## config.mk

```make
export PLATFORM = asap7
export DESIGN_NAME = cart_bus_arbiter_flat
export DESIGN_NICKNAME = d
export VERILOG_FILES = /design/src/rtl/cart_bus_arbiter_if.sv /design/src/rtl/cart_bus_arbiter.sv /design/src/flat_wrapper.sv
export SDC_FILE = /design/constraint.sdc
export NUM_CORES = 1
export LEC_CHECK = 0
export ABC_AREA = 1
export BUFFER_PORTS_ARGS = -buffer_cell BUFx2_ASAP7_75t_R
export CAP_MARGIN = 10
export CORE_ASPECT_RATIO = 0.5
export CORE_MARGIN = 2
export CORE_UTILIZATION = 49
export CORNER = TC
export CTS_CLUSTER_DIAMETER = 25
export DETAILED_ROUTE_END_ITERATION = 10
export PLACE_DENSITY_LB_ADDON = 0.3
export SLEW_MARGIN = 20
export SYNTH_ARGS = -nofsm -noshare
export SYNTH_HDL_FRONTEND = slang
export SYNTH_SLANG_ARGS = --single-unit
export TNS_END_PERCENT = 5
```

## constraint.sdc

```tcl
# times in ps, capacitances in fF
create_clock -name clk_8m -period 340 [get_ports clk_8m]
set_clock_uncertainty 15 [all_clocks]
set_input_delay 34 -clock clk_8m [delete_from_list [all_inputs] [get_ports clk_8m]]
set_output_delay 34 -clock clk_8m [all_outputs]
set_load 5 [all_outputs]
```

## src/rtl/cart_bus_arbiter_if.sv

```systemverilog
// Signal bundle between the three cart requesters, the arbiter and cart_iface.
// The slave modport is the arbiter's view; master is the surrounding environment.
interface cart_bus_arbiter_if;
    logic [2:0]  req;
    logic [2:0]  req_wr;
    logic [47:0] req_addr;
    logic [23:0] req_wdata;
    logic [2:0]  ena_mask;
    logic [2:0]  ack;
    logic [7:0]  rdata;
    logic        err;
    logic [1:0]  grant_id;
    logic        idle;
    logic [15:0] c_addr;
    logic        c_rd;
    logic        c_wr;
    logic [7:0]  c_din;
    logic [7:0]  c_dout;
    logic        c_busy;

    modport slave (
        input  req, req_wr, req_addr, req_wdata, ena_mask, c_dout, c_busy,
        output ack, rdata, err, grant_id, idle, c_addr, c_rd, c_wr, c_din
    );

    modport master (
        output req, req_wr, req_addr, req_wdata, ena_mask, c_dout, c_busy,
        input  ack, rdata, err, grant_id, idle, c_addr, c_rd, c_wr, c_din
    );
endinterface

```

## src/rtl/cart_bus_arbiter.sv

```systemverilog
// Registered round-robin arbiter sharing the cart_iface port between three requesters.
// Each grant runs one strobe / busy-rise / busy-fall handshake and ends with a one-cycle ack.
module cart_bus_arbiter #(
    parameter int NREQ        = 3,
    parameter int BSY_TIMEOUT = 15,
    parameter int TO_W        = 4
) (
    input  logic                 clk_8m,
    input  logic                 rst,
    cart_bus_arbiter_if.slave    bus
);

    typedef enum logic [2:0] {
        ST_IDLE    = 3'd0,
        ST_ISSUE   = 3'd1,
        ST_WAIT_HI = 3'd2,
        ST_WAIT_LO = 3'd3,
        ST_DONE    = 3'd4
    } state_e;

    localparam logic [TO_W-1:0] TO_LAST = TO_W'(BSY_TIMEOUT - 1);

    function automatic logic [NREQ-1:0] onehot(input logic [1:0] idx);
        onehot = NREQ'(1'b1) << idx;
    endfunction

    state_e            state_q, state_d;
    logic [1:0]        grant_q, grant_d;
    logic [15:0]       addr_q, addr_d;
    logic [7:0]        din_q, din_d;
    logic              wr_q, wr_d;
    logic [TO_W-1:0]   cnt_q, cnt_d;
    logic [NREQ-1:0]   ack_q, ack_d;
    logic [7:0]        rdata_q, rdata_d;
    logic              err_q, err_d;
    logic              rd_stb_q, rd_stb_d;
    logic              wr_stb_q, wr_stb_d;
    logic              idle_q, idle_d;

    logic [NREQ-1:0]   elig_s;
    logic              found_s;
    logic [1:0]        win_s;
    logic [15:0]       sel_addr_s;
    logic [7:0]        sel_wdata_s;
    logic              sel_wr_s;

    // Round-robin pick: search begins one past the last owner and wraps.
    always_comb begin
        elig_s  = bus.req & bus.ena_mask;
        found_s = |elig_s;
        win_s   = 2'd0;
        case (grant_q)
            2'd0: begin
                if (elig_s[1])      win_s = 2'd1;
                else if (elig_s[2]) win_s = 2'd2;
                else                win_s = 2'd0;
            end
            2'd1: begin
                if (elig_s[2])      win_s = 2'd2;
                else if (elig_s[0]) win_s = 2'd0;
                else                win_s = 2'd1;
            end
            default: begin
                if (elig_s[0])      win_s = 2'd0;
                else if (elig_s[1]) win_s = 2'd1;
                else                win_s = 2'd2;
            end
        endcase
    end

    // Select the winner's address, write byte and direction.
    always_comb begin
        sel_addr_s  = bus.req_addr[15:0];
        sel_wdata_s = bus.req_wdata[7:0];
        sel_wr_s    = bus.req_wr[0];
        case (win_s)
            2'd1: begin
                sel_addr_s  = bus.req_addr[31:16];
                sel_wdata_s = bus.req_wdata[15:8];
                sel_wr_s    = bus.req_wr[1];
            end
            2'd2: begin
                sel_addr_s  = bus.req_addr[47:32];
                sel_wdata_s = bus.req_wdata[23:16];
                sel_wr_s    = bus.req_wr[2];
            end
            default: begin
                sel_addr_s  = bus.req_addr[15:0];
                sel_wdata_s = bus.req_wdata[7:0];
                sel_wr_s    = bus.req_wr[0];
            end
        endcase
    end

    // Next-state and next-output logic; strobes and ack are decoded one cycle early so they leave registers.
    always_comb begin
        state_d  = state_q;
        grant_d  = grant_q;
        addr_d   = addr_q;
        din_d    = din_q;
        wr_d     = wr_q;
        cnt_d    = cnt_q;
        ack_d    = '0;
        rdata_d  = rdata_q;
        err_d    = err_q;
        rd_stb_d = 1'b0;
        wr_stb_d = 1'b0;
        case (state_q)
            ST_IDLE: begin
                if (found_s) begin
                    grant_d  = win_s;
                    addr_d   = sel_addr_s;
                    din_d    = sel_wdata_s;
                    wr_d     = sel_wr_s;
                    rd_stb_d = ~sel_wr_s;
                    wr_stb_d = sel_wr_s;
                    state_d  = ST_ISSUE;
                end else begin
                    state_d  = ST_IDLE;
                end
            end
            ST_ISSUE: begin
                cnt_d   = '0;
                state_d = ST_WAIT_HI;
            end
            ST_WAIT_HI: begin
                if (bus.c_busy) begin
                    state_d = ST_WAIT_LO;
                end else if (cnt_q == TO_LAST) begin
                    err_d   = 1'b1;
                    ack_d   = onehot(grant_q);
                    state_d = ST_DONE;
                end else begin
                    cnt_d   = cnt_q + TO_W'(1);
                end
            end
            ST_WAIT_LO: begin
                if (!bus.c_busy) begin
                    if (!wr_q) begin
                        rdata_d = bus.c_dout;
                    end else begin
                        rdata_d = rdata_q;
                    end
                    ack_d   = onehot(grant_q);
                    state_d = ST_DONE;
                end else begin
                    state_d = ST_WAIT_LO;
                end
            end
            ST_DONE: begin
                state_d = ST_IDLE;
            end
            default: begin
                state_d = ST_IDLE;
            end
        endcase
        idle_d = (state_d == ST_IDLE);
    end

    // State and output registers.
    always_ff @(posedge clk_8m) begin
        if (rst) begin
            state_q  <= ST_IDLE;
            grant_q  <= 2'd2;
            addr_q   <= 16'h0000;
            din_q    <= 8'h00;
            wr_q     <= 1'b0;
            cnt_q    <= '0;
            ack_q    <= '0;
            rdata_q  <= 8'h00;
            err_q    <= 1'b0;
            rd_stb_q <= 1'b0;
            wr_stb_q <= 1'b0;
            idle_q   <= 1'b1;
        end else begin
            state_q  <= state_d;
            grant_q  <= grant_d;
            addr_q   <= addr_d;
            din_q    <= din_d;
            wr_q     <= wr_d;
            cnt_q    <= cnt_d;
            ack_q    <= ack_d;
            rdata_q  <= rdata_d;
            err_q    <= err_d;
            rd_stb_q <= rd_stb_d;
            wr_stb_q <= wr_stb_d;
            idle_q   <= idle_d;
        end
    end

    assign bus.ack      = ack_q;
    assign bus.rdata    = rdata_q;
    assign bus.err      = err_q;
    assign bus.grant_id = grant_q;
    assign bus.idle     = idle_q;
    assign bus.c_addr   = addr_q;
    assign bus.c_rd     = rd_stb_q;
    assign bus.c_wr     = wr_stb_q;
    assign bus.c_din    = din_q;

endmodule

```

## src/flat_wrapper.sv

```systemverilog
// flat-port wrapper written by rule: the top's interface ports become plain ports
module cart_bus_arbiter_flat 
#(
    parameter int NREQ        = 3,
    parameter int BSY_TIMEOUT = 15,
    parameter int TO_W        = 4
)
  (clk_8m, rst, bus_req, bus_req_wr, bus_req_addr, bus_req_wdata, bus_ena_mask, bus_c_dout, bus_c_busy, bus_ack, bus_rdata, bus_err, bus_grant_id, bus_idle, bus_c_addr, bus_c_rd, bus_c_wr, bus_c_din);
  cart_bus_arbiter_if bus_i ();
  input  logic clk_8m;
  input  logic rst;
  input wire logic [$bits(bus_i.req)-1:0] bus_req;
  input wire logic [$bits(bus_i.req_wr)-1:0] bus_req_wr;
  input wire logic [$bits(bus_i.req_addr)-1:0] bus_req_addr;
  input wire logic [$bits(bus_i.req_wdata)-1:0] bus_req_wdata;
  input wire logic [$bits(bus_i.ena_mask)-1:0] bus_ena_mask;
  input wire logic [$bits(bus_i.c_dout)-1:0] bus_c_dout;
  input wire logic [$bits(bus_i.c_busy)-1:0] bus_c_busy;
  output wire logic [$bits(bus_i.ack)-1:0] bus_ack;
  output wire logic [$bits(bus_i.rdata)-1:0] bus_rdata;
  output wire logic [$bits(bus_i.err)-1:0] bus_err;
  output wire logic [$bits(bus_i.grant_id)-1:0] bus_grant_id;
  output wire logic [$bits(bus_i.idle)-1:0] bus_idle;
  output wire logic [$bits(bus_i.c_addr)-1:0] bus_c_addr;
  output wire logic [$bits(bus_i.c_rd)-1:0] bus_c_rd;
  output wire logic [$bits(bus_i.c_wr)-1:0] bus_c_wr;
  output wire logic [$bits(bus_i.c_din)-1:0] bus_c_din;
  assign bus_i.req = bus_req;
  assign bus_i.req_wr = bus_req_wr;
  assign bus_i.req_addr = bus_req_addr;
  assign bus_i.req_wdata = bus_req_wdata;
  assign bus_i.ena_mask = bus_ena_mask;
  assign bus_i.c_dout = bus_c_dout;
  assign bus_i.c_busy = bus_c_busy;
  assign bus_ack = bus_i.ack;
  assign bus_rdata = bus_i.rdata;
  assign bus_err = bus_i.err;
  assign bus_grant_id = bus_i.grant_id;
  assign bus_idle = bus_i.idle;
  assign bus_c_addr = bus_i.c_addr;
  assign bus_c_rd = bus_i.c_rd;
  assign bus_c_wr = bus_i.c_wr;
  assign bus_c_din = bus_i.c_din;
  cart_bus_arbiter #(.NREQ(NREQ), .BSY_TIMEOUT(BSY_TIMEOUT), .TO_W(TO_W)) u_core (.clk_8m(clk_8m), .rst(rst), .bus(bus_i));
endmodule
```

## asap7_excerpts/config.mk

```make
# Excerpt of asap7/config.mk
# The design's config.mk overrides what is set with ?=.
export DONT_USE_CELLS          = *x1p*_ASAP7* *xp*_ASAP7*
export DONT_USE_CELLS          += SDF* ICG*
export PLACE_DENSITY ?= 0.60
export MIN_ROUTING_LAYER       ?= M2
export MIN_CLK_ROUTING_LAYER   ?= M4
export MAX_ROUTING_LAYER       ?= M7
```

## asap7_excerpts/tech.lef

```lef
# Excerpt of asap7/lef/asap7_tech_1x_201209.lef
LAYER M1
  TYPE ROUTING ;
  DIRECTION VERTICAL ;
  PITCH 0.036 ;
  WIDTH 0.018 ;
END M1
LAYER M2
  TYPE ROUTING ;
  DIRECTION HORIZONTAL ;
  WIDTH 0.018 ;
  PITCH 0.045 0.036 ;
END M2
LAYER M3
  TYPE ROUTING ;
  DIRECTION VERTICAL ;
  PITCH 0.036 ;
  WIDTH 0.018 ;
END M3
LAYER M4
  TYPE ROUTING ;
  DIRECTION HORIZONTAL ;
  PITCH 0.048 ;
  WIDTH 0.024 ;
END M4
LAYER M5
  TYPE ROUTING ;
  DIRECTION VERTICAL ;
  PITCH 0.048 ;
  WIDTH 0.024 ;
END M5
LAYER M6
  TYPE ROUTING ;
  DIRECTION HORIZONTAL ;
  PITCH 0.064 ;
  WIDTH 0.032 ;
END M6
LAYER M7
  TYPE ROUTING ;
  DIRECTION VERTICAL ;
  PITCH 0.064 ;
  WIDTH 0.032 ;
  TYPE ROUTING ;
  DIRECTION VERTICAL ;
END M7
# Excerpt of asap7/lef/asap7sc7p5t_28_R_1x_220121a.lef
SITE asap7sc7p5t
  CLASS CORE ;
  SIZE 0.054 BY 0.270 ;
END asap7sc7p5t
```

## asap7_excerpts/setRC.tcl

```tcl
# Excerpt of asap7/setRC.tcl
# kohm/um and fF/um, for estimates until the routed wires are extracted.
set_layer_rc -layer M2 -resistance 4.62311E-02 -capacitance 1.84542E-01
set_layer_rc -layer M3 -resistance 3.63251E-02 -capacitance 1.53955E-01
set_layer_rc -layer M4 -resistance 2.03083E-02 -capacitance 1.89434E-01
set_layer_rc -layer M5 -resistance 1.93005E-02 -capacitance 1.71593E-01
set_layer_rc -layer M6 -resistance 1.18619E-02 -capacitance 1.76146E-01
set_layer_rc -layer M7 -resistance 1.25311E-02 -capacitance 1.47030E-01
set_wire_rc -signal -resistance 3.23151E-02 -capacitance 1.73323E-01
set_wire_rc -clock -resistance 5.13971E-02 -capacitance 1.44549E-01
```

## asap7_excerpts/cells.lib

```liberty
/* Excerpt of the cell library that the flow read, with its values unchanged. Cells: for some kinds
   of gate, the type with the most instances after synthesis (run 1). Some cells of the worst setup
   path after synthesis (run 1) are included. Some of that path's arcs have their delay table, in
   full. All files have the units and conditions of the first. Other cells, attributes and tables
   are omitted. */
/* asap7/lib/NLDM/asap7sc7p5t_INVBUF_RVT_TT_nldm_220122.lib.gz */
library (asap7sc7p5t_INVBUF_RVT_TT_nldm_211120) {
  delay_model : table_lookup;
  capacitive_load_unit (1,ff);
  leakage_power_unit : "1pW";
  time_unit : "1ps";
  voltage_unit : "1V";
  nom_temperature : 25;
  nom_voltage : 0.7;
  operating_conditions (PVT_0P7V_25C) {
    process : 1;
    temperature : 25;
    voltage : 0.7;
  }
  lu_table_template (delay_template_7x7_x1) {
    variable_1 : input_net_transition;
    variable_2 : total_output_net_capacitance;
  }
  cell (BUFx12f_ASAP7_75t_R) {
    area : 0.26244;
    pin (Y) {
      direction : output;
      function : "A";
      max_capacitance : 368.64;
      timing () {
        related_pin : "A";
        timing_sense : positive_unate;
        timing_type : combinational;
        cell_fall (delay_template_7x7_x1) {
          index_1 ("5, 10, 20, 40, 80, 160, 320");
          index_2 ("5.76, 11.52, 23.04, 46.08, 92.16, 184.32, 368.64");
          values ( \
            "16.2531, 18.6136, 22.5512, 29.5339, 42.7988, 68.9533, 121.104", \
            "18.1214, 20.4883, 24.4453, 31.4325, 44.7167, 70.8636, 122.995", \
            "21.6225, 23.9807, 27.9103, 34.9016, 48.1752, 74.3416, 126.496", \
            "27.5888, 30.0249, 34.0631, 41.1239, 54.4568, 80.5981, 132.747", \
            "35.7581, 38.3931, 42.6129, 49.87, 63.2443, 89.4197, 141.538", \
            "46.9161, 49.8208, 54.4359, 61.9201, 75.4442, 101.596, 153.748", \
            "62.2664, 65.6266, 70.7808, 78.7848, 92.6449, 118.666, 170.649" \
          );
        }
      }
    }
    pin (A) {
      direction : input;
      capacitance : 2.34288;
    }
  }
  cell (INVx1_ASAP7_75t_R) {
    area : 0.04374;
    leakage_power () {
      value : 51.1588;
    }
    pin (Y) {
      direction : output;
      function : "!A";
      max_capacitance : 46.08;
    }
    pin (A) {
      direction : input;
      capacitance : 0.619928;
    }
  }
}
/* asap7/lib/NLDM/asap7sc7p5t_OA_RVT_TT_nldm_211120.lib.gz */
library (asap7sc7p5t_OA_RVT_TT_nldm_211120) {
  lu_table_template (delay_template_7x7_x1) {
    variable_1 : input_net_transition;
    variable_2 : total_output_net_capacitance;
  }
  cell (OAI21x1_ASAP7_75t_R) {
    area : 0.11664;
    leakage_power () {
      value : 140.085;
    }
    pin (Y) {
      direction : output;
      function : "(!A1 * !A2) + (!B)";
      max_capacitance : 46.08;
      timing () {
        related_pin : "A2";
        timing_sense : negative_unate;
        timing_type : combinational;
        cell_rise (delay_template_7x7_x1) {
          index_1 ("5, 10, 20, 40, 80, 160, 320");
          index_2 ("0.72, 1.44, 2.88, 5.76, 11.52, 23.04, 46.08");
          values ( \
            "10.3322, 13.1683, 18.7966, 29.9517, 52.2451, 96.7766, 185.788", \
            "11.6909, 14.5349, 20.1832, 31.3675, 53.6559, 98.1501, 187.188", \
            "14.1583, 17.2087, 22.8561, 34.0502, 56.3046, 100.952, 189.98", \
            "17.7709, 21.4119, 27.9083, 39.3948, 61.8334, 106.403, 195.057", \
            "22.9054, 27.3503, 35.5232, 49.1045, 72.5953, 117.166, 206.036", \
            "29.9966, 36.0839, 46.4939, 63.1631, 91.4179, 138.746, 228.205", \
            "40.5997, 48.6266, 61.9226, 83.4973, 119.041, 175.968, 270.975" \
          );
        }
      }
    }
    pin (A1) {
      direction : input;
      capacitance : 1.1124;
    }
    pin (A2) {
      direction : input;
      capacitance : 0.952497;
    }
    pin (B) {
      direction : input;
      capacitance : 1.25069;
    }
  }
}
/* asap7/lib/NLDM/asap7sc7p5t_SEQ_RVT_TT_nldm_220123.lib */
library (asap7sc7p5t_SEQ_RVT_TT_nldm_220123) {
  cell (DFFHQNx1_ASAP7_75t_R) {
    area : 0.2916;
    leakage_power () {
      value : 229.737;
    }
    pin (QN) {
      direction : output;
      function : "IQN";
      max_capacitance : 46.08;
    }
    pin (CLK) {
      direction : input;
      capacitance : 0.474736;
    }
    pin (D) {
      direction : input;
      capacitance : 0.558822;
    }
    ff (IQN,IQNN) {
      clocked_on : "CLK";
      next_state : "!D";
    }
  }
}
/* asap7/lib/NLDM/asap7sc7p5t_SIMPLE_RVT_TT_nldm_211120.lib.gz */
library (asap7sc7p5t_SIMPLE_RVT_TT_nldm_211120) {
  lu_table_template (delay_template_7x7_x1) {
    variable_1 : input_net_transition;
    variable_2 : total_output_net_capacitance;
  }
  cell (NAND2x1_ASAP7_75t_R) {
    area : 0.08748;
    leakage_power () {
      value : 91.2355;
    }
    pin (Y) {
      direction : output;
      function : "(!A) + (!B)";
      max_capacitance : 46.08;
      timing () {
        related_pin : "B";
        timing_sense : negative_unate;
        timing_type : combinational;
        cell_rise (delay_template_7x7_x1) {
          index_1 ("5, 10, 20, 40, 80, 160, 320");
          index_2 ("0.72, 1.44, 2.88, 5.76, 11.52, 23.04, 46.08");
          values ( \
            "8.419, 11.4826, 17.3441, 28.825, 51.5979, 97.0323, 187.847", \
            "10.162, 13.1686, 19.0423, 30.5922, 53.3917, 98.8044, 189.635", \
            "13.3084, 16.7799, 22.6515, 34.1504, 57.0868, 102.469, 193.251", \
            "17.7759, 22.5123, 29.8862, 41.8162, 64.6018, 110.272, 200.694", \
            "24.1527, 30.6965, 40.686, 55.8825, 79.3889, 124.63, 215.237", \
            "33.4962, 42.2914, 56.0224, 77.1194, 108.249, 155.287, 246.146", \
            "47.5216, 58.9688, 78.0247, 106.629, 149.89, 212.137, 307.112" \
          );
        }
      }
    }
    pin (A) {
      direction : input;
      capacitance : 0.990183;
    }
    pin (B) {
      direction : input;
      capacitance : 0.990331;
    }
  }
}
```

# --- After elaboration in Yosys (flattened, before gate mapping) ---
# Index checks and enable logic that the tools add are counted.
op_classes:
  addsub: 1
  eq_ne: 9
  shifts: 1
  mux: 22
  bitwise_logic: 6
  reduce_logical: 10
op_table:
  columns: ["op", "n"]
  rows:
  - ["16-bit one-hot mux with 2 select lines", 1]
  - ["3-bit two-way mux", 6]
  - ["8-bit one-hot mux with 2 select lines", 1]
  - ["3-bit one-hot mux with 4 select lines", 1]
  - ["2-bit two-way mux", 5]
  - ["3-bit AND reduction", 3]
  - ["4-bit two-way mux", 2]
  - ["4-bit one-hot mux with 2 select lines", 1]
  - ["3-bit by 2-bit == test with 1-bit output, second input constant", 2]
  - ["3-bit logical NOT", 2]
  - ["3-bit one-hot mux with 2 select lines", 1]
  - ["3-bit OR reduction", 2]
  - ["1-bit inverter", 5]
  - ["4-bit by 1-bit adder with 4-bit output, second input constant", 1]
  - ["2-bit by 1-bit == test with 1-bit output, second input constant", 2]
  - ["4-bit == test, second input constant", 1]
  - ["2-bit inequality test, second input constant", 2]
  - ["2-bit one-hot mux with 2 select lines", 1]
  - ["3-bit AND", 1]
  - ["3-bit by 1-bit == test with 1-bit output, second input constant", 1]
  - ["1-bit by 2-bit << shifter with 3-bit output, first input constant", 1]
  - ["2-bit == test, second input constant", 1]
  - ["2-bit logical NOT", 1]
  - ["1-bit two-way mux", 2]
  - ["3 further kinds", 3]
word_totals:
  ff_bits: 49
  inputBits: 92
  output_inout_bits: 41

# --- Longest topological paths before layout ---
# Gate-level depths: netlist (run 1).
depth:
  depth_word: 7
  mapped_depth: 10
  depth_no_buf: 8

# --- Worst setup path before layout (run 1) ---
# OpenSTA, ideal clock, no wires.
synth_path:
  path_kind: "reg2reg"
  startpoint: "reg u_core.grant_q[0] (netlist: u_core.bus.grant_id[0])"
  endpoint: "reg u_core.addr_q[4] (netlist: u_core.bus.c_addr[4])"
  setup_ps: 20.5
  arrival_time_ps: 258.3
  required_time_ps: 304.5
  path_slack_ps: 46.2
  path_stages_with_launch: 10
  n_path_buf: 1
  synth_period_minus_slack_ps: 293.8
  path_cell_list: "DFFHQNx1 -> INVx1 -> NAND2x1 -> NOR2x1 -> OAI21x1 -> NAND3x2 -> BUFx12f -> NOR2x1 -> OAI21x1 -> NAND2x2"
synth_via:
  elab_chain_cells: 4
  word_cells_on_any_way: 6
  cone_classes: "eq/ne: 3; mux: 2; reduce/logical: 1"
synth_lines:
  columns: ["element", "line", "rtl"]
  rows:
  - ["start, declared", "cart_bus_arbiter.sv:28", "logic [1:0] grant_q, grant_d;"]
  - ["start signal, assigned", "cart_bus_arbiter.sv:177", "grant_q <= grant_d;"]
  - ["2-bit by 1-bit == test with 1-bit output or 2-bit logical NOT (tied branches)", "cart_bus_arbiter.sv:52", "case (grant_q)"]
  - ["2-bit one-hot mux with 2 select lines *", "cart_bus_arbiter.sv:52", null]
  - ["2-bit == test or 2-bit by 1-bit == test with 1-bit output (tied branches)", "cart_bus_arbiter.sv:76", "case (win_s)"]
  - ["16-bit one-hot mux with 2 select lines *", "cart_bus_arbiter.sv:76", null]
  - ["end signal, assigned", "cart_bus_arbiter.sv:178", "addr_q <= addr_d;"]
  - ["end, declared", "cart_bus_arbiter.sv:29", "logic [15:0] addr_q, addr_d;"]
# Every way passes the cells marked *; elsewhere a longest branch is shown, timed or not.
# A chain may end at the register's enable or synchronous reset.

# --- Worst setup path after layout (run 1) ---
layout_path:
  startpoint: "reg u_core.grant_q[1] (netlist: u_core.bus.grant_id[1])"
  endpoint: "reg u_core.addr_q[4] (netlist: u_core.bus.c_addr[4])"
# Same word-level chain as after synthesis.

# --- The excerpt's cells in the synthesized netlist (run 1) ---
synth_cell_usage:
  columns: ["cell", "n", "total_area_um2"]
  rows:
  - ["NAND2x1", 93, 8.136]
  - ["INVx1", 83, 3.630]
  - ["OAI21x1", 78, 9.098]
  - ["DFFHQNx1", 49, 14.288]
  - ["BUFx12f", 3, 0.787]
  - ["other types (26)", 114, 11.518]
  - ["total", 420, 47.458]

# --- Cell delays on the worst setup path before layout (run 1) ---
# OpenSTA, ideal clock, no wires.
synth_launch:
  path_kind: "reg2reg"
  launch_clk_at_ps: 0.0
synth_path_arcs:
  columns: ["cell", "pins", "edge_in_out", "in_slew_ps", "fanout", "load_fF", "arc_delay_ps"]
  rows:
  - ["DFFHQNx1", "CLK to QN", "rise to rise", 0.0, 5, 4.01, 63.2]
  - ["INVx1", "A to Y", "rise to fall", 46.4, 3, 6.41, 39.1]
  - ["NAND2x1", "B to Y", "fall to rise", 50.3, 1, 1.02, 21.6]
  - ["NOR2x1", "B to Y", "rise to fall", 23.3, 1, 0.95, 13.3]
  - ["OAI21x1", "A2 to Y", "fall to rise", 13.3, 2, 3.62, 23.9]
  - ["NAND3x2", "A to Y", "rise to fall", 38.9, 7, 9.76, 29.4]
  - ["BUFx12f", "A to Y", "fall to fall", 40.8, 10, 10.15, 29.6]
  - ["NOR2x1", "B to Y", "fall to rise", 12.4, 1, 0.95, 11.4]
  - ["OAI21x1", "A2 to Y", "rise to fall", 14.1, 1, 2.04, 13.9]
  - ["NAND2x2", "B to Y", "fall to rise", 27.7, 1, 0.56, 12.8]
synth_path_end:
  arrival_time_ps: 258.3
  required_time_ps: 304.5
  path_slack_ps: 46.2

==> run_results.csv, run 1 <==
group,metric,value,unit
timing,setup_slack,14.1,ps
drt,wl,1220,um
clock_tree,cts_max_level,2,
critical_path,path_class,"flop to flop",
critical_path,crit_family,"buffers and inverters",
placement,placed_area,57.1,um2
critical_path,path_depth,12,
layout,final_nets,722,
layout,layout-drive-gt1-share,41.5,%
pwr,ir_drop,2.74,mV
critical_path,worst_r2r_endpoint,"u_core.bus.c_addr[4]$_SDFFE_PP0P_",
synthesis,yosysWarnings,1,
timing,tightestPinTransition,139,ps
synthesis,synthArstFlopShare,0,%
die,die_w,17.9,um
clock_tree,cts_tree,"built",
synthesis,yosys.area.top_type,"DFFHQNx1",
critical_path,crit_path_end,"u_core.bus.c_addr[4]$_SDFFE_PP0P_",
drt,ant_nets,0,
timing,fin_setup_tns,0,ps
die,rows,25,
grt,grt_remaining_overflow,0,
synthesis,yosysSeqAreaShare,30.1,%
layout,stdcell_area,64.4,um2
synthesis,synthFlopType,"DFFHQNx1",
timing,slew_violations,0,
drt,drt_iter0_drc,56,
placement,port_buffers,132,
pwr,p_leak,58.0,nW
clock_tree,cts-resized-gates,0,
synthesis,syn-num-nets,512,
timing,maxSlewHeadroom,56.6,%
drt,routedWlPerCell,1.79,um
critical_path,ff2ff_setup_slack,14,ps
timing,fmax,3070,MHz
critical_path,r2r_cells,12,
clock_tree,clkSinkCount,49,
synthesis,synthCells,420,
layout,area_growth,35.6,%
placement,hpwl,920,um
synthesis,ys_top_cells_by_area,"DFFHQNx1, OAI21x1, NAND2x1",
clock_tree,clk_pin_slew_worst_paths,29,ps
placement,place_ws,41.4,ps
placement,globalplace.congestion,0.585,
die,start_util,50.9,%
synthesis,yosys-top-cells-count,"NAND2x1, INVx1, OAI21x1, DFFHQNx1, NOR2x1",
timing,hold_violations,0,
synthesis,yosysMostFrequentCell,"NAND2x1",
die,core_area,93.3,um2
grt,grt_pass1_wl,1930,um
critical_path,crit_start,"u_core.bus.grant_id[1]$_SDFFE_PP1P_",
critical_path,cp-start-kind,"flop",
timing,setup_violations,0,
critical_path,crit_buf_inv,5,
clock_tree,worst_skew_pair.late_latency,59,ps
drt,first_pass_iters,4,
layout,fin_util,69.0,%
grt,grt_max_degree,29,
critical_path,worstPathMaxFanout,25,
critical_path,crit_slowest_cell,"DFFHQNx1",
clock_tree,cts_buffers,5,
timing,min_period_over_period,95.9,%
drt,drcViolationCount,0,
synthesis,synth_top_area_share,30.1,%
grt,grt_use_total,7.58,%
grt,first_global_vias,3963,
critical_path,worstPathRequired,373,ps
die,die_y,11.0,um
synthesis,postSynthAreaPerCell,0.113,um2
critical_path,arrival,359,ps
clock_tree,clk_path_buf_depth,2,
synthesis,netlist_area,47.5,um2
layout,antenna_cells,0,
min_path,holdCritPathClass,"primary input to flop",
timing,grt_setup_unrepaired,"no",
drt,avgViaCountPerCell,6.12,
drt,vias,4165,
die,ios,133,
pwr,power_density,9470,mW/mm2
pwr,finalPower,610,uW
clock_tree,cts_root_buffer,"BUFx4",
run,maxCapViolCount,0,
timing,fin_crit,326,ps
critical_path,critPathMaxStageDelay,73,ps
critical_path,endpoint_kind,"flop",
run_status,outcome,"finished clean",
synthesis,synth_cell_type_count,31,
die,die_area,196,um2
critical_path,r2r-start,"u_core.bus.grant_id[1]$_SDFFE_PP1P_",
critical_path,cp_cell_sequence,"BUFx3 > INVx4 > NOR2x1 > NAND2x1 > AOI21x1 > BUFx6f > OAI21x1 > NAND2x1 > BUFx2 > OAI21x1 > BUFx2 > NAND2x2",
synthesis,synth-seq-cells,49,
-- cell families (layout without fill, tap and decap cells) --
| logic type | Yosys count | after routing | synth area share (%) |
|---|---|---|---|
| compound gates | 105 | 105 | 25.6 |
| xor+xnor | 1 | 1 | 0.338 |
| buf+inv | 108 | 319 | 13.6 |
| flops | 49 | 49 | 30.1 |
| simple gates | 157 | 157 | 30.3 |
-- state kept, by name, summed over array words and instances (netlist names), 2 cells and up --
register / flops
u_core.bus.c_din: 8
u_core.state_q: 3
u_core.cnt_q: 4
u_core.bus.rdata: 8
u_core.bus.c_addr: 16
u_core.bus.grant_id: 2
u_core.bus.ack: 3
-- worst min path at each step --
stage / start / end / slack, ps / depth (start not counted)
2_1_floorplan: bus_req_addr[42] / u_core.bus.c_addr[10]$_SDFFE_PP0P_ / 38 / 4
3_3_place_gp: rst / u_core.cnt_q[0]$_SDFFE_PP0P_ / 46 / 2
3_5_place_dp: rst / u_core.cnt_q[0]$_SDFFE_PP0P_ / 46 / 2
4_1_cts: bus_req_wr[0] / u_core.bus.c_wr$_SDFF_PP0_ / 0.9 / 5
5_1_grt: bus_c_dout[6] / u_core.bus.rdata[6]$_SDFFE_PP0P_ / 0.5 / 3
6_report: bus_req_wr[0] / u_core.wr_q$_SDFFE_PP0P_ / 2 / 5
-- cell type report --
| type | instances | area [um2] |
|---|---|---|
| clock buffer | 7 | 1.06 |
| tap | 50 | 1.46 |
| inverter | 85 | 3.79 |
| timing repair buffer | 226 | 17.0 |
| multi-input combinational | 263 | 26.7 |
| sequential | 49 | 14.3 |
| fill | 531 | 29.0 |
| clock inverter | 1 | 0.0729 |
-- layer usage --
metal  GRT usage, %  wire [um]  vias to the layer above
M1                -          -                     1704
M2             15.4        431                     2077
M3             14.5        546                      289
M4             3.01        129                       95
M5             4.06        110                        0
M6                0          0                        0
M7                0          0                        -
-- report_power, final --
part | leakage (nW) | total (mW) | internal [mW] | switching [mW]
clock network | 1.53 | 0.121 | 0.0626 | 0.0585
logic | 45.6 | 0.272 | 0.108 | 0.163
registers | 10.9 | 0.217 | 0.207 | 0.0100
-- worst min-delay path: cells and delay by family --
kind	cells	cell delay (ps)
buffers and inverters	2	23
AND/OR/NAND/NOR	2	22
AO/OA/AOI/OAI	1	15
-- cell usage in the layout, fill, tap and decap left out, types with 3 or more instances in the layout --
master	instances
BUFx2	216
NAND2x1	93
INVx1	83
OAI21x1	78
DFFHQNx1	49
NOR2x1	38
OA211x2	8
AND3x1	7
BUFx6f	6
AND2x2	5
OA21x2	5
AOI21x1	5
AO21x1	5
BUFx4	5
OR3x1	4
BUFx3	4
NAND2x2	3
-- per-stage QoR --
stage | hold WS, ps | std cells
after floorplan | 37.8 | 420
after global placement | 46.4 | 589
after detailed placement | 46.3 | 589
after CTS | 0.860 | 681
after global routing | 0.498 | 681
final | 2.16 | 681
-- repair_timing --
action / CTS / global route
hold buffers: 84 / 0
endpoints found under the hold margin: 38 / 0
setup buffers: 0 / 0
Power figures use the tool's default switching activity.
==> run 2: changes to the inputs <==
--- a/config.mk
+++ b/config.mk
@@ -15,6 +15,7 @@
 export CTS_CLUSTER_DIAMETER = 25
 export DETAILED_ROUTE_END_ITERATION = 10
 export PLACE_DENSITY_LB_ADDON = 0.3
+export SETUP_SLACK_MARGIN = 50.0
 export SLEW_MARGIN = 20
 export SYNTH_ARGS = -nofsm -noshare
 export SYNTH_HDL_FRONTEND = slang
==> run 2 against run 1 <==
Against the previous run: critical path depth decreased by 3; global-route usage about the same; wire length about the same; register-to-register slack improved by 41 ps; largest cell class unchanged; highest routed layer unchanged.
==> run_results.csv, run 2 (synthesis gave the netlist of run 1 again) <==
group,metric,value,unit
timing,setup_violations,0,
timing,holdWs,2.86,ps
die,die_y,11.0,um
drt,first_pass_iters,2,
layout,antenna_cells,0,
critical_path,path_class,"flop to flop",
critical_path,cp-start-kind,"flop",
drt,vias,4126,
die,die_w,17.9,um
timing,maxSlewHeadroom,57.5,%
critical_path,worstPathMaxFanout,13,
placement,port_buffers,132,
timing,setup_slack,54.7,ps
timing,fin_crit,285,ps
die,rows,25,
timing,grt_setup_unrepaired,"yes",
critical_path,arrival,317,ps
clock_tree,cts_max_level,2,
grt,grt_pass1_wl,1940,um
layout,layout_common_cells,"BUFx2, NAND2x1, INVx1",
placement,hpwl,946,um
grt,first_global_vias,4024,
clock_tree,clkSinkCount,49,
pwr,power_density,9180,mW/mm2
layout,layout-drive-gt1-share,42.8,%
run_status,outcome,"finished clean",
run,maxCapViolCount,0,
drt,avgViaCountPerCell,5.98,
placement,globalplace.congestion,0.570,
clock_tree,cts_buffers,5,
timing,hold_violations,0,
clock_tree,cts_tree,"built",
timing,tightestPinTransition,136,ps
die,die_area,196,um2
pwr,ir_drop,2.68,mV
die,core_area,93.3,um2
layout,largest_register_ffs,16,
timing,fmax,3500,MHz
die,start_util,50.9,%
placement,place_ws,30.0,ps
timing,fin_setup_tns,0,ps
grt,grt_use_total,7.58,%
timing,slew_violations,0,
drt,drt_iter0_drc,50,
layout,final_common_cell,"BUFx2",
pwr,finalPower,600,uW
clock_tree,cts_root_buffer,"BUFx4",
clock_tree,worst_skew_pair.late_latency,59,ps
drt,drcViolationCount,0,
layout,final_nets,731,
clock_tree,clk_pin_slew_worst_paths,27,ps
drt,ant_nets,0,
drt,routedWlPerCell,1.77,um
critical_path,endpoint_kind,"flop",
grt,grt_remaining_overflow,0,
drt,wl,1220,um
min_path,holdCritPathClass,"primary input to flop",
pwr,p_leak,58.7,nW
grt,grt_max_degree,26,
clock_tree,clk_path_buf_depth,2,
die,ios,133,
critical_path,worstPathRequired,372,ps
timing,min_period_over_period,83.9,%
layout,area_growth,37.8,%
layout,fin_util,70.1,%
==> run 2: cell types whose count changed in the layout (fill, tap and decap cells not counted) <==
| cell | delta |
|---|---|
| INVx2 | +1 |
| BUFx4f | +1 |
| INVx1 | -1 |
| DFFHQNx2 | +1 |
| BUFx6f | +3 |
| AND3x2 | +1 |
| AND3x1 | -1 |
| DFFHQNx1 | -1 |
| INVx3 | -1 |
| BUFx3 | +6 |
==> run 2: layout make-up <==
| class | instances | area, um2 |
|---|---|---|
| Fill cell | 491 | 27.9 |
| Multi-Input combinational cell | 263 | 26.7 |
| Timing Repair Buffer | 235 | 18.0 |
| Sequential cell | 49 | 14.3 |
| Inverter | 85 | 3.81 |
| Tap cell | 50 | 1.46 |
| Clock buffer | 8 | 1.09 |
==> run 2: critical path: stages (launching register included) <==
cell and delay (ps):
DFFHQNx2 70, BUFx6f 27, INVx4 11, AND3x2 47, BUFx6f 35, OAI21x1 14, NAND2x1 11, BUFx2 20
OAI21x1 10, NAND2x1 12
==> run 2: final timing paths <==
kind              slack [ps]                           startpoint                          endpoint  cells past startpoint
setup / recovery          55  u_core.bus.grant_id[1]$_SDFFE_PP1P_  u_core.bus.c_din[7]$_SDFFE_PP0P_                      9
hold / removal             3                        bus_req_wr[2]          u_core.wr_q$_SDFFE_PP0P_                      5
setup reg to reg          55  u_core.bus.grant_id[1]$_SDFFE_PP1P_  u_core.bus.c_din[7]$_SDFFE_PP0P_                      9
hold reg to reg           52          u_core.bus.err$_SDFFE_PP0P_       u_core.bus.err$_SDFFE_PP0P_                      2
==> run 2: power breakdown <==
part	internal (mW)	switching, mW
clock network	0.0617	0.0546
logic	0.105	0.162
registers	0.207	0.00956
total	0.374	0.226
==> run 2: timing repair <==
action,in CTS,in global routing
gates resized for setup,2,4
endpoints found under the setup margin,24,21
setup buffers,3,4
pin swaps,1,3
cloned,0,0
hold buffers,82,0
endpoints found under the hold margin,37,0
==> run 2: per-layer routing <==
metal	global-route usage [%]	routed length (um)	up-vias
M7	0	0	-
M6	0	0	0
M5	4.25	113	0
M4	2.60	106	98
M3	14.7	559	242
M2	15.4	439	2064
M1	-	-	1722
==> run 2: through the flow <==
step | instances | cell area [um2]
global route | 690 | 65.4
CTS | 686 | 64.9
detailed placement | 593 | 57.5
floorplan | 420 | 47.5
global placement | 593 | 57.5
finish | 690 | 65.4
==> run 3: changes to the inputs <==
--- a/config.mk
+++ b/config.mk
@@ -10,7 +10,7 @@
 export CAP_MARGIN = 10
 export CORE_ASPECT_RATIO = 0.5
 export CORE_MARGIN = 2
-export CORE_UTILIZATION = 49
+export CORE_UTILIZATION = 47
 export CORNER = TC
 export CTS_CLUSTER_DIAMETER = 25
 export DETAILED_ROUTE_END_ITERATION = 10
==> constraint.sdc (replaced) <==
# times in ps, capacitances in fF
create_clock -name clk_8m -period 260 [get_ports clk_8m]
set_clock_uncertainty 15 [all_clocks]
set_input_delay 26 -clock clk_8m [delete_from_list [all_inputs] [get_ports clk_8m]]
set_output_delay 26 -clock clk_8m [all_outputs]
set_load 5 [all_outputs]
==> run 3 against run 2 <==
Against the previous run: the flow now finishes with violations (setup timing); power is 30% higher; combinational power is 40% higher; critical path type unchanged; cell area is 4.5% higher.
==> run_results.csv, run 3 (synthesis gave the netlist of run 1 again) <==
group,metric,value,unit
critical_path,worstPathRequired,292,ps
pwr,pwr-share-seq,36.3,%
timing,hold_violations,0,
layout,final_nets,759,
critical_path,endpoint_kind,"flop",
clock_tree,clk_path_buf_depth,2,
layout,layout_common_cells,"BUFx2, NAND2x1, INVx1",
die,core_area,95.5,um2
critical_path,path_class,"flop to flop",
die,die_area,202,um2
grt,first_global_vias,4150,
drt,drcViolationCount,0,
layout,antenna_cells,0,
clock_tree,cts_tree,"built",
placement,place_ws,-3.99,ps
drt,first_pass_iters,2,
run_status,violations,"setup timing",
die,die_w,18.2,um
drt,wl,1310,um
layout,final_common_cell,"BUFx2",
timing,setup_violations,10,
placement,globalplace.congestion,0.550,
die,start_util,49.7,%
critical_path,arrival,295,ps
pwr,power_frac_clock,15.5,%
grt,grt_pass1_wl,2040,um
critical_path,cp-start-kind,"flop",
run_status,outcome,"complete, but fails checks",
min_path,holdCritPathClass,"primary input to flop",
grt,grt_max_degree,24,
clock_tree,cts_max_level,2,
layout,largest_register_ffs,16,
critical_path,worstPathMaxFanout,7,
pwr,swShare,39.5,%
layout,fin_util,71.5,%
placement,port_buffers,132,
pwr,p_switching,308,uW
layout,layout-drive-gt1-share,46.4,%
timing,holdWs,0.385,ps
layout,area_growth,44.0,%
drt,drt_iter0_drc,36,
drt,ant_nets,0,
die,ios,133,
timing,maxSlewHeadroom,78.7,%
die,rows,25,
timing,tightestPinTransition,68.3,ps
clock_tree,worst_skew_pair.late_latency,59,ps
pwr,power_density,11400,mW/mm2
clock_tree,clk_pin_slew_worst_paths,29,ps
clock_tree,cts_root_buffer,"BUFx4",
pwr,intPower,472,uW
run,maxCapViolCount,0,
drt,avgViaCountPerCell,6.04,
clock_tree,clkSinkCount,49,
pwr,p_comb_share,48.2,%
timing,min_period_over_period,101,%
drt,vias,4338,
drt,routedWlPerCell,1.82,um
timing,grt_setup_unrepaired,"yes",
grt,grt_use_total,7.91,%
placement,hpwl,972,um
grt,grt_remaining_overflow,0,
pwr,finalPower,780,uW
clock_tree,cts_buffers,5,
timing,setup_slack,-3.39,ps
timing,fmax,3800,MHz
placement,place_inst,607,
die,die_y,11.1,um
timing,slew_violations,0,
layout,fin_cells,718,
pwr,ir_drop,3.38,mV
timing,fin_crit,263,ps
pwr,p_leak,63.1,nW
run 3: cell count changes in the layout (fill, tap and decap cells not counted), moves of 4 or more:
| cell | previous run | this run |
|---|---|---|
| NOR2x1 | 38 | 34 |
| BUFx3 | 10 | 15 |
| NOR2x2 | 1 | 5 |
| BUFx6f | 9 | 15 |
| BUFx2 | 216 | 233 |
run 3: repair_timing:
action	CTS	global route
hold buffers	101	0
gates cloned	1	0
pin swaps	49	0
endpoints found under the setup margin	48	54
setup buffers	1	0
gates resized for setup	15	0
endpoints found under the hold margin	41	0
run 3: power by group through the flow:
stage / registers [mW] / logic [mW] / clock network (mW)
detailed placement: 0.293 / 0.339 / 0
CTS: 0.283 / 0.376 / 0.123
global route: 0.284 / 0.393 / 0.130
finish: 0.283 / 0.376 / 0.121
global placement: 0.292 / 0.338 / 0
floorplan: 0.292 / 0.257 / 0
run 3: layer usage:
metal | up-vias | track usage, % | wire (um)
M1 | 1779 | - | -
M2 | 2170 | 16.9 | 471
M3 | 293 | 15.3 | 593
M4 | 96 | 2.72 | 139
M5 | 0 | 3.64 | 104
M6 | 0 | 0 | 0
M7 | - | 0 | 0
run 3: cell type report:
type	instances	area [um2]
Tap cell	50	1.46
Fill cell	480	27.2
Inverter	85	3.94
Clock buffer	7	0.700
Clock inverter	1	0.0729
Multi-Input combinational cell	263	27.2
Timing Repair Buffer	263	20.7
Sequential cell	49	14.3
run 3: path summary, 6_finish.rpt:
kind,startpoint,end,slack (ps),cells past startpoint
worst max-delay path,u_core.bus.grant_id[1]$_SDFFE_PP1P_,u_core.wr_q$_SDFFE_PP0P_,-3,10
worst min-delay path,bus_req_wdata[10],u_core.bus.c_din[2]$_SDFFE_PP0P_,0.4,6
worst max register to register,u_core.bus.grant_id[1]$_SDFFE_PP1P_,u_core.wr_q$_SDFFE_PP0P_,-3,10
worst min register to register,u_core.bus.c_addr[15]$_SDFFE_PP0P_,u_core.bus.c_addr[15]$_SDFFE_PP0P_,51,3
run 3: worst max-delay path: stages, from the launching register on:
cell	delay (ps)
DFFHQNx1	62
BUFx6f	26
INVx8	9
NOR2x2	10
NAND2x1	12
AOI21x1	25
BUFx6f	29
OAI21x1	12
NAND2x1	19
OAI21x1	17
NAND2x1	14
run 3: through the flow:
stage | setup TNS [ps] | instance area [um2]
3_3_place_gp | -0.101 | 59.3
6_report | -20.3 | 68.3
5_1_grt | -251 | 68.3
2_1_floorplan | -202 | 47.7
3_5_place_dp | -8.18 | 59.3
4_1_cts | 0 | 68.3
